<file path="config.mk">
export PLATFORM = ihp-sg13g2
export DESIGN_NAME = sort_readout_flat
export DESIGN_NICKNAME = d
export VERILOG_FILES = /design/src/rtl/sort_readout_if.sv /design/src/rtl/sort_readout.sv /design/src/flat_wrapper.sv
export SDC_FILE = /design/constraint.sdc
export NUM_CORES = 1
export LEC_CHECK = 0
export BUFFER_PORTS_ARGS = -buffer_cell sg13g2_buf_2
export CAP_MARGIN = 20
export CORE_ASPECT_RATIO = 0.75
export CORE_MARGIN = 20
export CORE_UTILIZATION = 50
export CTS_CLUSTER_SIZE = 6
export DETAILED_ROUTE_END_ITERATION = 12
export PLACE_DENSITY_LB_ADDON = 0.25
export SKIP_LAST_GASP = 1
export SLEW_MARGIN = 0
export SYNTH_ARGS = -nofsm -noshare
export SYNTH_HDL_FRONTEND = slang
export SYNTH_SLANG_ARGS = --single-unit
</file>
<file path="constraint.sdc">
create_clock -name clk -period 1.15 [get_ports clk]
set_input_delay 0.1725 -clock clk [delete_from_list [all_inputs] [get_ports clk]]
set_output_delay 0.1725 -clock clk [all_outputs]
set_load 0.01 [all_outputs]
</file>
<file path="src/rtl/sort_readout_if.sv">
// sort_readout_if: streaming output bus of the sort readout block.
// Carries one bank element per transfer with a valid/ready handshake.
//   out_data  : element value (WIDTH bits), driven by master
//   out_valid : out_data/out_index are valid, driven by master
//   out_index : bank index of the element on out_data (IW bits), driven by master
//   out_ready : consumer accepts the current element, driven by slave
interface sort_readout_if #(
  parameter int WIDTH = 8,
  parameter int IW    = 3
);
  logic [WIDTH-1:0] out_data;
  logic             out_valid;
  logic [IW-1:0]    out_index;
  logic             out_ready;

  modport master (
    output out_data,
    output out_valid,
    output out_index,
    input  out_ready
  );

  modport slave (
    input  out_data,
    input  out_valid,
    input  out_index,
    output out_ready
  );
endinterface

</file>
<file path="src/rtl/sort_readout.sv">
// sort_readout: captures the sorter's N-element register bank on a load strobe
// and streams the elements out one per valid/ready transfer, in ascending
// (element 0 first) or descending (element N-1 first) order.
// Ports:
//   clk     : system clock, all state changes on posedge
//   reset   : asynchronous active-low reset
//   load    : capture request, honoured only while idle
//   dir     : order select sampled with load (0 = ascending, 1 = descending)
//   in_flat : parallel bank, element k at in_flat[k*WIDTH +: WIDTH]
//   stream  : output bus (out_data, out_valid, out_index, out_ready)
//   busy    : high while streaming and during the done cycle
//   done    : one-cycle pulse after the last element is accepted
module sort_readout #(
  parameter int N     = 8,
  parameter int WIDTH = 8,
  parameter int IW    = $clog2(N)
) (
  input  logic                 clk,
  input  logic                 reset,
  input  logic                 load,
  input  logic                 dir,
  input  logic [N*WIDTH-1:0]   in_flat,
  sort_readout_if.master       stream,
  output logic                 busy,
  output logic                 done
);

  typedef enum logic [1:0] {
    IDLE = 2'd0,
    SEND = 2'd1,
    DONE = 2'd2
  } state_t;

  localparam logic [IW-1:0] LAST_IDX = IW'(N - 1);

  state_t           state_r, state_s;
  logic [WIDTH-1:0] buf_r [N];
  logic             dir_r, dir_s;
  logic [IW-1:0]    cnt_r, cnt_s;       // transfers already completed
  logic [WIDTH-1:0] data_r, data_s;
  logic             valid_r, valid_s;
  logic [IW-1:0]    index_r, index_s;
  logic             busy_r, busy_s;
  logic             done_r, done_s;
  logic             capture_s;
  logic [IW-1:0]    step_idx_s;         // index following the one on the bus

  // Next-state and next-output logic; every register holds unless changed.
  always_comb begin
    state_s    = state_r;
    dir_s      = dir_r;
    cnt_s      = cnt_r;
    data_s     = data_r;
    valid_s    = valid_r;
    index_s    = index_r;
    busy_s     = busy_r;
    done_s     = 1'b0;
    capture_s  = 1'b0;
    if (dir_r) begin
      step_idx_s = index_r - IW'(1);
    end else begin
      step_idx_s = index_r + IW'(1);
    end
    case (state_r)
      IDLE: begin
        busy_s = 1'b0;
        if (load) begin
          // First element comes straight from the bus so it is valid one
          // cycle after the load sample, without waiting for the buffer.
          state_s   = SEND;
          capture_s = 1'b1;
          dir_s     = dir;
          cnt_s     = {IW{1'b0}};
          valid_s   = 1'b1;
          busy_s    = 1'b1;
          if (dir) begin
            index_s = LAST_IDX;
            data_s  = in_flat[(N-1)*WIDTH +: WIDTH];
          end else begin
            index_s = {IW{1'b0}};
            data_s  = in_flat[WIDTH-1:0];
          end
        end else begin
          state_s = IDLE;
        end
      end
      SEND: begin
        if (valid_r && stream.out_ready) begin
          if (cnt_r == LAST_IDX) begin
            state_s = DONE;
            valid_s = 1'b0;
            done_s  = 1'b1;
          end else begin
            cnt_s   = cnt_r + IW'(1);
            index_s = step_idx_s;
            data_s  = buf_r[step_idx_s];
          end
        end else begin
          state_s = SEND;
        end
      end
      DONE: begin
        state_s = IDLE;
        busy_s  = 1'b0;
      end
      default: begin
        state_s = IDLE;
        valid_s = 1'b0;
        busy_s  = 1'b0;
      end
    endcase
  end

  // Control and output registers.
  always_ff @(posedge clk or negedge reset) begin
    if (!reset) begin
      state_r <= IDLE;
      dir_r   <= 1'b0;
      cnt_r   <= {IW{1'b0}};
      data_r  <= {WIDTH{1'b0}};
      valid_r <= 1'b0;
      index_r <= {IW{1'b0}};
      busy_r  <= 1'b0;
      done_r  <= 1'b0;
    end else begin
      state_r <= state_s;
      dir_r   <= dir_s;
      cnt_r   <= cnt_s;
      data_r  <= data_s;
      valid_r <= valid_s;
      index_r <= index_s;
      busy_r  <= busy_s;
      done_r  <= done_s;
    end
  end

  // Bank snapshot, written only on an accepted load.
  always_ff @(posedge clk or negedge reset) begin
    if (!reset) begin
      for (int k = 0; k < N; k++) begin
        buf_r[k] <= {WIDTH{1'b0}};
      end
    end else if (capture_s) begin
      for (int k = 0; k < N; k++) begin
        buf_r[k] <= in_flat[k*WIDTH +: WIDTH];
      end
    end
  end

  assign stream.out_data  = data_r;
  assign stream.out_valid = valid_r;
  assign stream.out_index = index_r;
  assign busy             = busy_r;
  assign done             = done_r;

endmodule

</file>
<file path="src/flat_wrapper.sv">
// flat-port wrapper written by rule: the top's interface ports become plain ports
module sort_readout_flat 
#(
  parameter int N     = 8,
  parameter int WIDTH = 8,
  parameter int IW    = $clog2(N)
)
  (clk, reset, load, dir, in_flat, busy, done, stream_out_data, stream_out_valid, stream_out_index, stream_out_ready);
  sort_readout_if #(.WIDTH(WIDTH), .IW(IW)) stream_i ();
  input  logic clk;
  input  logic reset;
  input  logic load;
  input  logic dir;
  input  logic [N*WIDTH-1:0] in_flat;
  output logic busy;
  output logic done;
  output wire logic [$bits(stream_i.out_data)-1:0] stream_out_data;
  output wire logic [$bits(stream_i.out_valid)-1:0] stream_out_valid;
  output wire logic [$bits(stream_i.out_index)-1:0] stream_out_index;
  input wire logic [$bits(stream_i.out_ready)-1:0] stream_out_ready;
  assign stream_out_data = stream_i.out_data;
  assign stream_out_valid = stream_i.out_valid;
  assign stream_out_index = stream_i.out_index;
  assign stream_i.out_ready = stream_out_ready;
  sort_readout #(.N(N), .WIDTH(WIDTH), .IW(IW)) u_core (.clk(clk), .reset(reset), .load(load), .dir(dir), .in_flat(in_flat), .stream(stream_i), .busy(busy), .done(done));
endmodule
</file>
After elaboration in Yosys (flattened, before gate mapping)
Index checks and enable logic that the tools add are counted.
{"block": "op_classes", "n_addsub": 3, "magnitude_cmp": 1, "n_eq_ne": 8, "muxes": 32, "bitwise": 2, "reduce_logical": 6}
{"op": "2-to-1 mux 8 bit", "count": 6}
{"op": "binary-select mux 8 bit (select 3 bit)", "count": 1}
{"op": "2-to-1 mux 3 bit", "count": 8}
{"op": "case mux 8 bit (2 select lines)", "count": 1}
{"op": "case mux 3 bit (2 select lines)", "count": 2}
{"op": "2-to-1 mux 1 bit", "count": 9}
{"op": "AND reduction 4 bit", "count": 2}
{"op": "adder 3 x 1 -> 3 bit, second input constant", "count": 2}
{"op": "greater-or-equal comparator 4 bit, second input constant", "count": 1}
{"op": "2-to-1 mux 2 bit", "count": 2}
{"op": "inequality test 2 x 1 -> 1 bit, second input constant", "count": 2}
{"op": "inequality test 2 bit, second input constant", "count": 2}
{"op": "NOT 3 -> 4 bit", "count": 1}
{"op": "case mux 2 bit (2 select lines)", "count": 1}
{"op": "== test 3 bit, second input constant", "count": 1}
{"op": "inequality test 3 bit, second input constant", "count": 1}
{"op": "case mux 1 bit (3 select lines)", "count": 1}
{"op": "subtractor 3 x 1 -> 3 bit, second input constant", "count": 1}
{"op": "== test 2 x 1 -> 1 bit, second input constant", "count": 1}
{"op": "== test 2 bit, second input constant", "count": 1}
{"op": "zero test 2 bit", "count": 1}
{"op": "case mux 1 bit (2 select lines)", "count": 1}
{"op": "AND reduction 2 bit", "count": 1}
{"op": "nonzero test 2 bit", "count": 1}
{"op": "2 further kinds", "count": 2}
{"block": "word_totals", "reg_bits": 84, "in_bits": 69, "output_inout_bits": 14}

Depth between registers and ports, before layout
{"block": "logic_depth", "word_depth": 9, "mapped_depth": 6, "mapped_depth_nobuf": 4}

Least setup slack after synthesis
No wires, ideal clock.
{"block": "synth_timing", "path_kind": "register -> register", "from": "register u_core.index_r[1] (netlist: u_core.stream.out_index[1])", "to": "register u_core.data_r[4] (netlist: u_core.stream.out_data[4])", "arrival_ps": 1018, "required_ps": 1029, "slack_ps": 11, "stages_incl_launch_ff": 7, "synth_period_minus_slack_ps": 1139, "cell_sequence": "dfrbpq_1 xor2_1 buf_8 buf_16 mux4_1 and4_1 or3_1"}
{"block": "synth_between", "elab_chain_cells": 9}
{"element": "start: declaration", "line": "sort_readout.sv:42", "rtl": "logic [IW-1:0] index_r, index_s;"}
{"element": "start signal: assignment", "line": "sort_readout.sv:122", "rtl": "index_r <= {IW{1'b0}};"}
{"element": "start signal: assignment", "line": "sort_readout.sv:131", "rtl": "index_r <= index_s;"}
{"element": "adder 3 x 1 -> 3 bit or subtractor 3 x 1 -> 3 bit (tied branches)", "line": "sort_readout.sv:62, sort_readout.sv:60"}
{"element": "2-to-1 mux 3 bit *", "line": "sort_readout.sv:59", "rtl": "if (dir_r) begin"}
{"element": "NOT 3 -> 4 bit (implied by the code) *", "line": "sort_readout.sv:96", "rtl": "data_s = buf_r[step_idx_s];"}
{"element": "binary-select mux 8 bit (select 3 bit) *", "line": "sort_readout.sv:96"}
{"element": "2-to-1 mux 8 bit (implied by the code) * (2 in a row)", "line": "sort_readout.sv:96"}
{"element": "2-to-1 mux 8 bit *", "line": "sort_readout.sv:89", "rtl": "if (cnt_r == LAST_IDX) begin"}
{"element": "2-to-1 mux 8 bit *", "line": "sort_readout.sv:88", "rtl": "if (valid_r && stream.out_ready) begin"}
{"element": "case mux 8 bit (2 select lines) *", "line": "sort_readout.sv:64", "rtl": "case (state_r)"}
{"element": "end signal: assignment", "line": "sort_readout.sv:120", "rtl": "data_r <= {WIDTH{1'b0}};"}
{"element": "end signal: assignment", "line": "sort_readout.sv:129", "rtl": "data_r <= data_s;"}
{"element": "end: declaration", "line": "sort_readout.sv:40", "rtl": "logic [WIDTH-1:0] data_r, data_s;"}
Mark *: on every way between the ends. The rest lies on a longest branch, timed or not. The select of a mux whose other input is x is not followed.
A chain may end at the register's enable or synchronous reset.

Worst setup path after layout
{"block": "layout_timing", "from": "register u_core.index_r[1] (netlist: u_core.stream.out_index[1])", "to": "register u_core.data_r[1] (netlist: u_core.stream.out_data[1])"}
Same word-level chain as after synthesis.

==> results_dict.tcl <==
set metrics [dict create \
    post-route-period-util_pct 97.7 \
    wl_per_cell_um 31.0 \
    crit_type "register to register" \
    status "finished, violations left" \
    cts_max_level 4 \
    numClockSinks 84 \
    startpoint_type "register" \
    die_x_um 182 \
    synth_nets 411 \
    final_hold_viol_count 0 \
    vias_per_cell 6.16 \
    die_area_mm2 0.0268 \
    antenna_found_initial 0 \
    die_h_um 147 \
    setup.worst_path.end "u_core.stream.out_data[1]$_DFFE_PN0P_" \
    r2r-end "u_core.stream.out_data[1]$_DFFE_PN0P_" \
    synth-seq-cells 84 \
    crit_start "u_core.stream.out_index[1]$_DFFE_PN0P_" \
    path_cells "xor2_1 -> buf_4 -> mux4_1 -> and4_1 -> or3_1" \
    most-common-layout-cells "buf_2 (87), dfrbpq_1 (80), mux2_1 (72), buf_1 (40), o21ai_1 (27)" \
    drive_gt1_share_pct 28.5 \
    rsz0062_at_grt "true" \
    grt_remaining_overflow 0 \
    tritoncts "built" \
    ir_worst_vdd_mv 13.1 \
    r2r-start "u_core.stream.out_index[1]$_DFFE_PN0P_" \
    grt_pass1_wl_mm 23.6 \
    slowest_stage "mux4_1" \
    power_density_mw_per_mm2 1440 \
    yosysSeqAreaShare_pct 54.2 \
    clkTransAtPathRegs_ns 0.03 \
    p_leak_nw 383 \
    numCtsBuffers 17 \
    fin_skew_ns 0.00408 \
    route.antenna.remaining_nets 0 \
    fin_tns_setup_ns 0 \
    synth_comb_area_leader "multiplexers" \
    synth_area_per_cell_um2 22.2 \
    synth-xor-area-share_pct 0.573 \
    holdWs_ns 0.0671 \
    finalWirelength_mm 15.6 \
    clock_path_buffers 2 \
    end_kind "register" \
    numPortBuffers 82 \
    tightest_slew_ns 0.233 \
    slew_violations 0 \
    layout_commonest_cell "buf_2" \
    slew_headroom_pct 90.7 \
    gp_congestion 0.529 \
    synth_cell_type_count 30 \
    synth_ff_type "dfrbpq_1" \
    fillerInstances 667 \
    clkLatencyLatePin_ns 0.29 \
    antenna_cells 0 \
    slowest_delay_ns 0.23 \
    rows 27 \
    muxShareOfSynthArea_pct 22.0 \
    synth_compound_area_share_pct 6.59 \
    core_mm2 0.0145 \
    boundaryPins 83 \
    drtIter0Drc 180 \
    crit_required_ns 1.32 \
    r2r_slack_ns 0.03 \
    drc_errors 0 \
    clockRootBuffer "buf_8" \
    syn_to_final_growth_pct 27.8 \
    fin_nets 561 \
    syn_area_mm2 0.00760 \
    maxCapViolations 0 \
    holdCritPathClass "input port to register" \
    grt_usage_pct 7.84 \
    start_util_pct 52.4 \
    fmax_mhz 890 \
    reg2regPathDepth 5 \
    violations "fanout limit" \
    grt_pass1_vias 3355 \
    p_total_mw 14.0 \
    fin_crit_ns 1.12 \
    worstPathMaxFanout 5 \
    drv_fanout 1 \
    finalSetupViolCount 0 \
    first_pass_iters 4 \
    nWellTaps 0 \
    ys_warn_count 1 \
    synthCells 342 \
    synth_simple_gate_area_share_pct 11.6 \
    vias 3094 \
    arrival_ns 1.30 \
    cts_hold_buf 0 \
    hpwl_mm 12.1 \
    grt_start_max_net_pins 17 \
]
metrics by stage:
step	setup WS, ns	util [%]	std cells	area, um2
6_report	0.0270	66.9	502	9700
5_1_grt	-0.0477	66.9	502	9700
4_1_cts	0.00137	66.0	494	9570
3_5_place_dp	-0.163	60.2	465	8740
3_3_place_gp	-0.0301	60.1	463	8720
2_1_floorplan	0.0108	-	342	7600
sequential cells by signal, indices dropped and copies added (netlist names):
signal and flops:
u_core.dir_r 1, u_core.busy 1, u_core.state_r 2, u_core.cnt_r 3
u_core.stream.out_data 8, u_core.done 1, u_core.buf_r 64, u_core.stream.out_index 3
u_core.stream.out_valid 1
what timing repair did:
action,in CTS,in global routing
setup endpoints to repair,16,20
resized for setup,7,13
cloned,0,0
pin swaps,0,16
setup buffers,0,8
power by group:
| part | internal (mW) | total, mW | switching, mW |
|---|---|---|---|
| clock network | 2.11 | 3.06 | 0.950 |
| registers | 5.93 | 6.49 | 0.560 |
| logic | 2.65 | 4.46 | 1.81 |
| total | 10.7 | 14.0 | 3.32 |
layout make-up:
| type | count | area [um2] | share of cell area (%) |
|---|---|---|---|
| clock inverter | 12 | 65.3 | 0.673 |
| clock buffer | 17 | 749 | 7.72 |
| timing repair buffer | 153 | 1580 | 16.3 |
| inverter | 13 | 70.8 | 0.729 |
| multi-input combinational | 223 | 3110 | 32.1 |
| sequential | 84 | 4120 | 42.5 |
how the worst min path moves through the flow:
| stage | to | slack [ns] | start | cells after the start |
|---|---|---|---|---|
| CTS | u_core.buf_r[34]$_DFFE_PN0P_ | 0.05 | in_flat[26] | 2 |
| detailed placement | u_core.stream.out_valid$_DFFE_PN0P_ | 0.30 | u_core.state_r[0]$_DFFE_PN0P_ | 1 |
| floorplan | u_core.buf_r[0]$_DFFE_PN0P_ | 0.27 | reset | 0 |
| global placement | u_core.stream.out_valid$_DFFE_PN0P_ | 0.30 | u_core.state_r[0]$_DFFE_PN0P_ | 1 |
| finish | u_core.buf_r[55]$_DFFE_PN0P_ | 0.07 | in_flat[15] | 2 |
| global route | u_core.buf_r[35]$_DFFE_PN0P_ | 0.05 | in_flat[27] | 2 |
metal layers:
metal | track usage (%) | routed length, um
Metal2 | 18.8 | 8080
Metal3 | 13.2 | 7060
Metal4 | 0 | 417
Metal5 | 0 | 0
synthesized netlist by cell type, drive strengths merged (5+ instances only):
cell	number	area share, %
or3	8	1.3
nor2b	19	2.3
a21oi	6	0.72
mux4	8	4.0
nor2	5	0.48
nand2b	7	0.84
buf	22	4.1
and2	16	1.9
o21ai	27	3.2
nand3	12	1.4
a221oi	10	1.9
and4	9	1.7
nand2	6	0.57
inv	13	0.93
mux2	75	18
dfrbpq	84	54
logic make-up (layout without fill, tap and decap cells):
logic type,count (synthesis),count (layout)
xor gates and xnor gates,3,3
buffers and inverters,35,195
DFF,84,84
muxes,83,83
AOI/OAI and AO/OA,48,48
and+or+nand+nor,89,89
worst max-delay path, delay by kind of cell (launching register included):
family,cells,cell delay [ns]
and+or+nand+nor,2,0.24
muxes,1,0.23
DFF,1,0.20
xor gates and xnor gates,1,0.17
buffers and inverters,1,0.17
(Power assumes the default switching activity.)
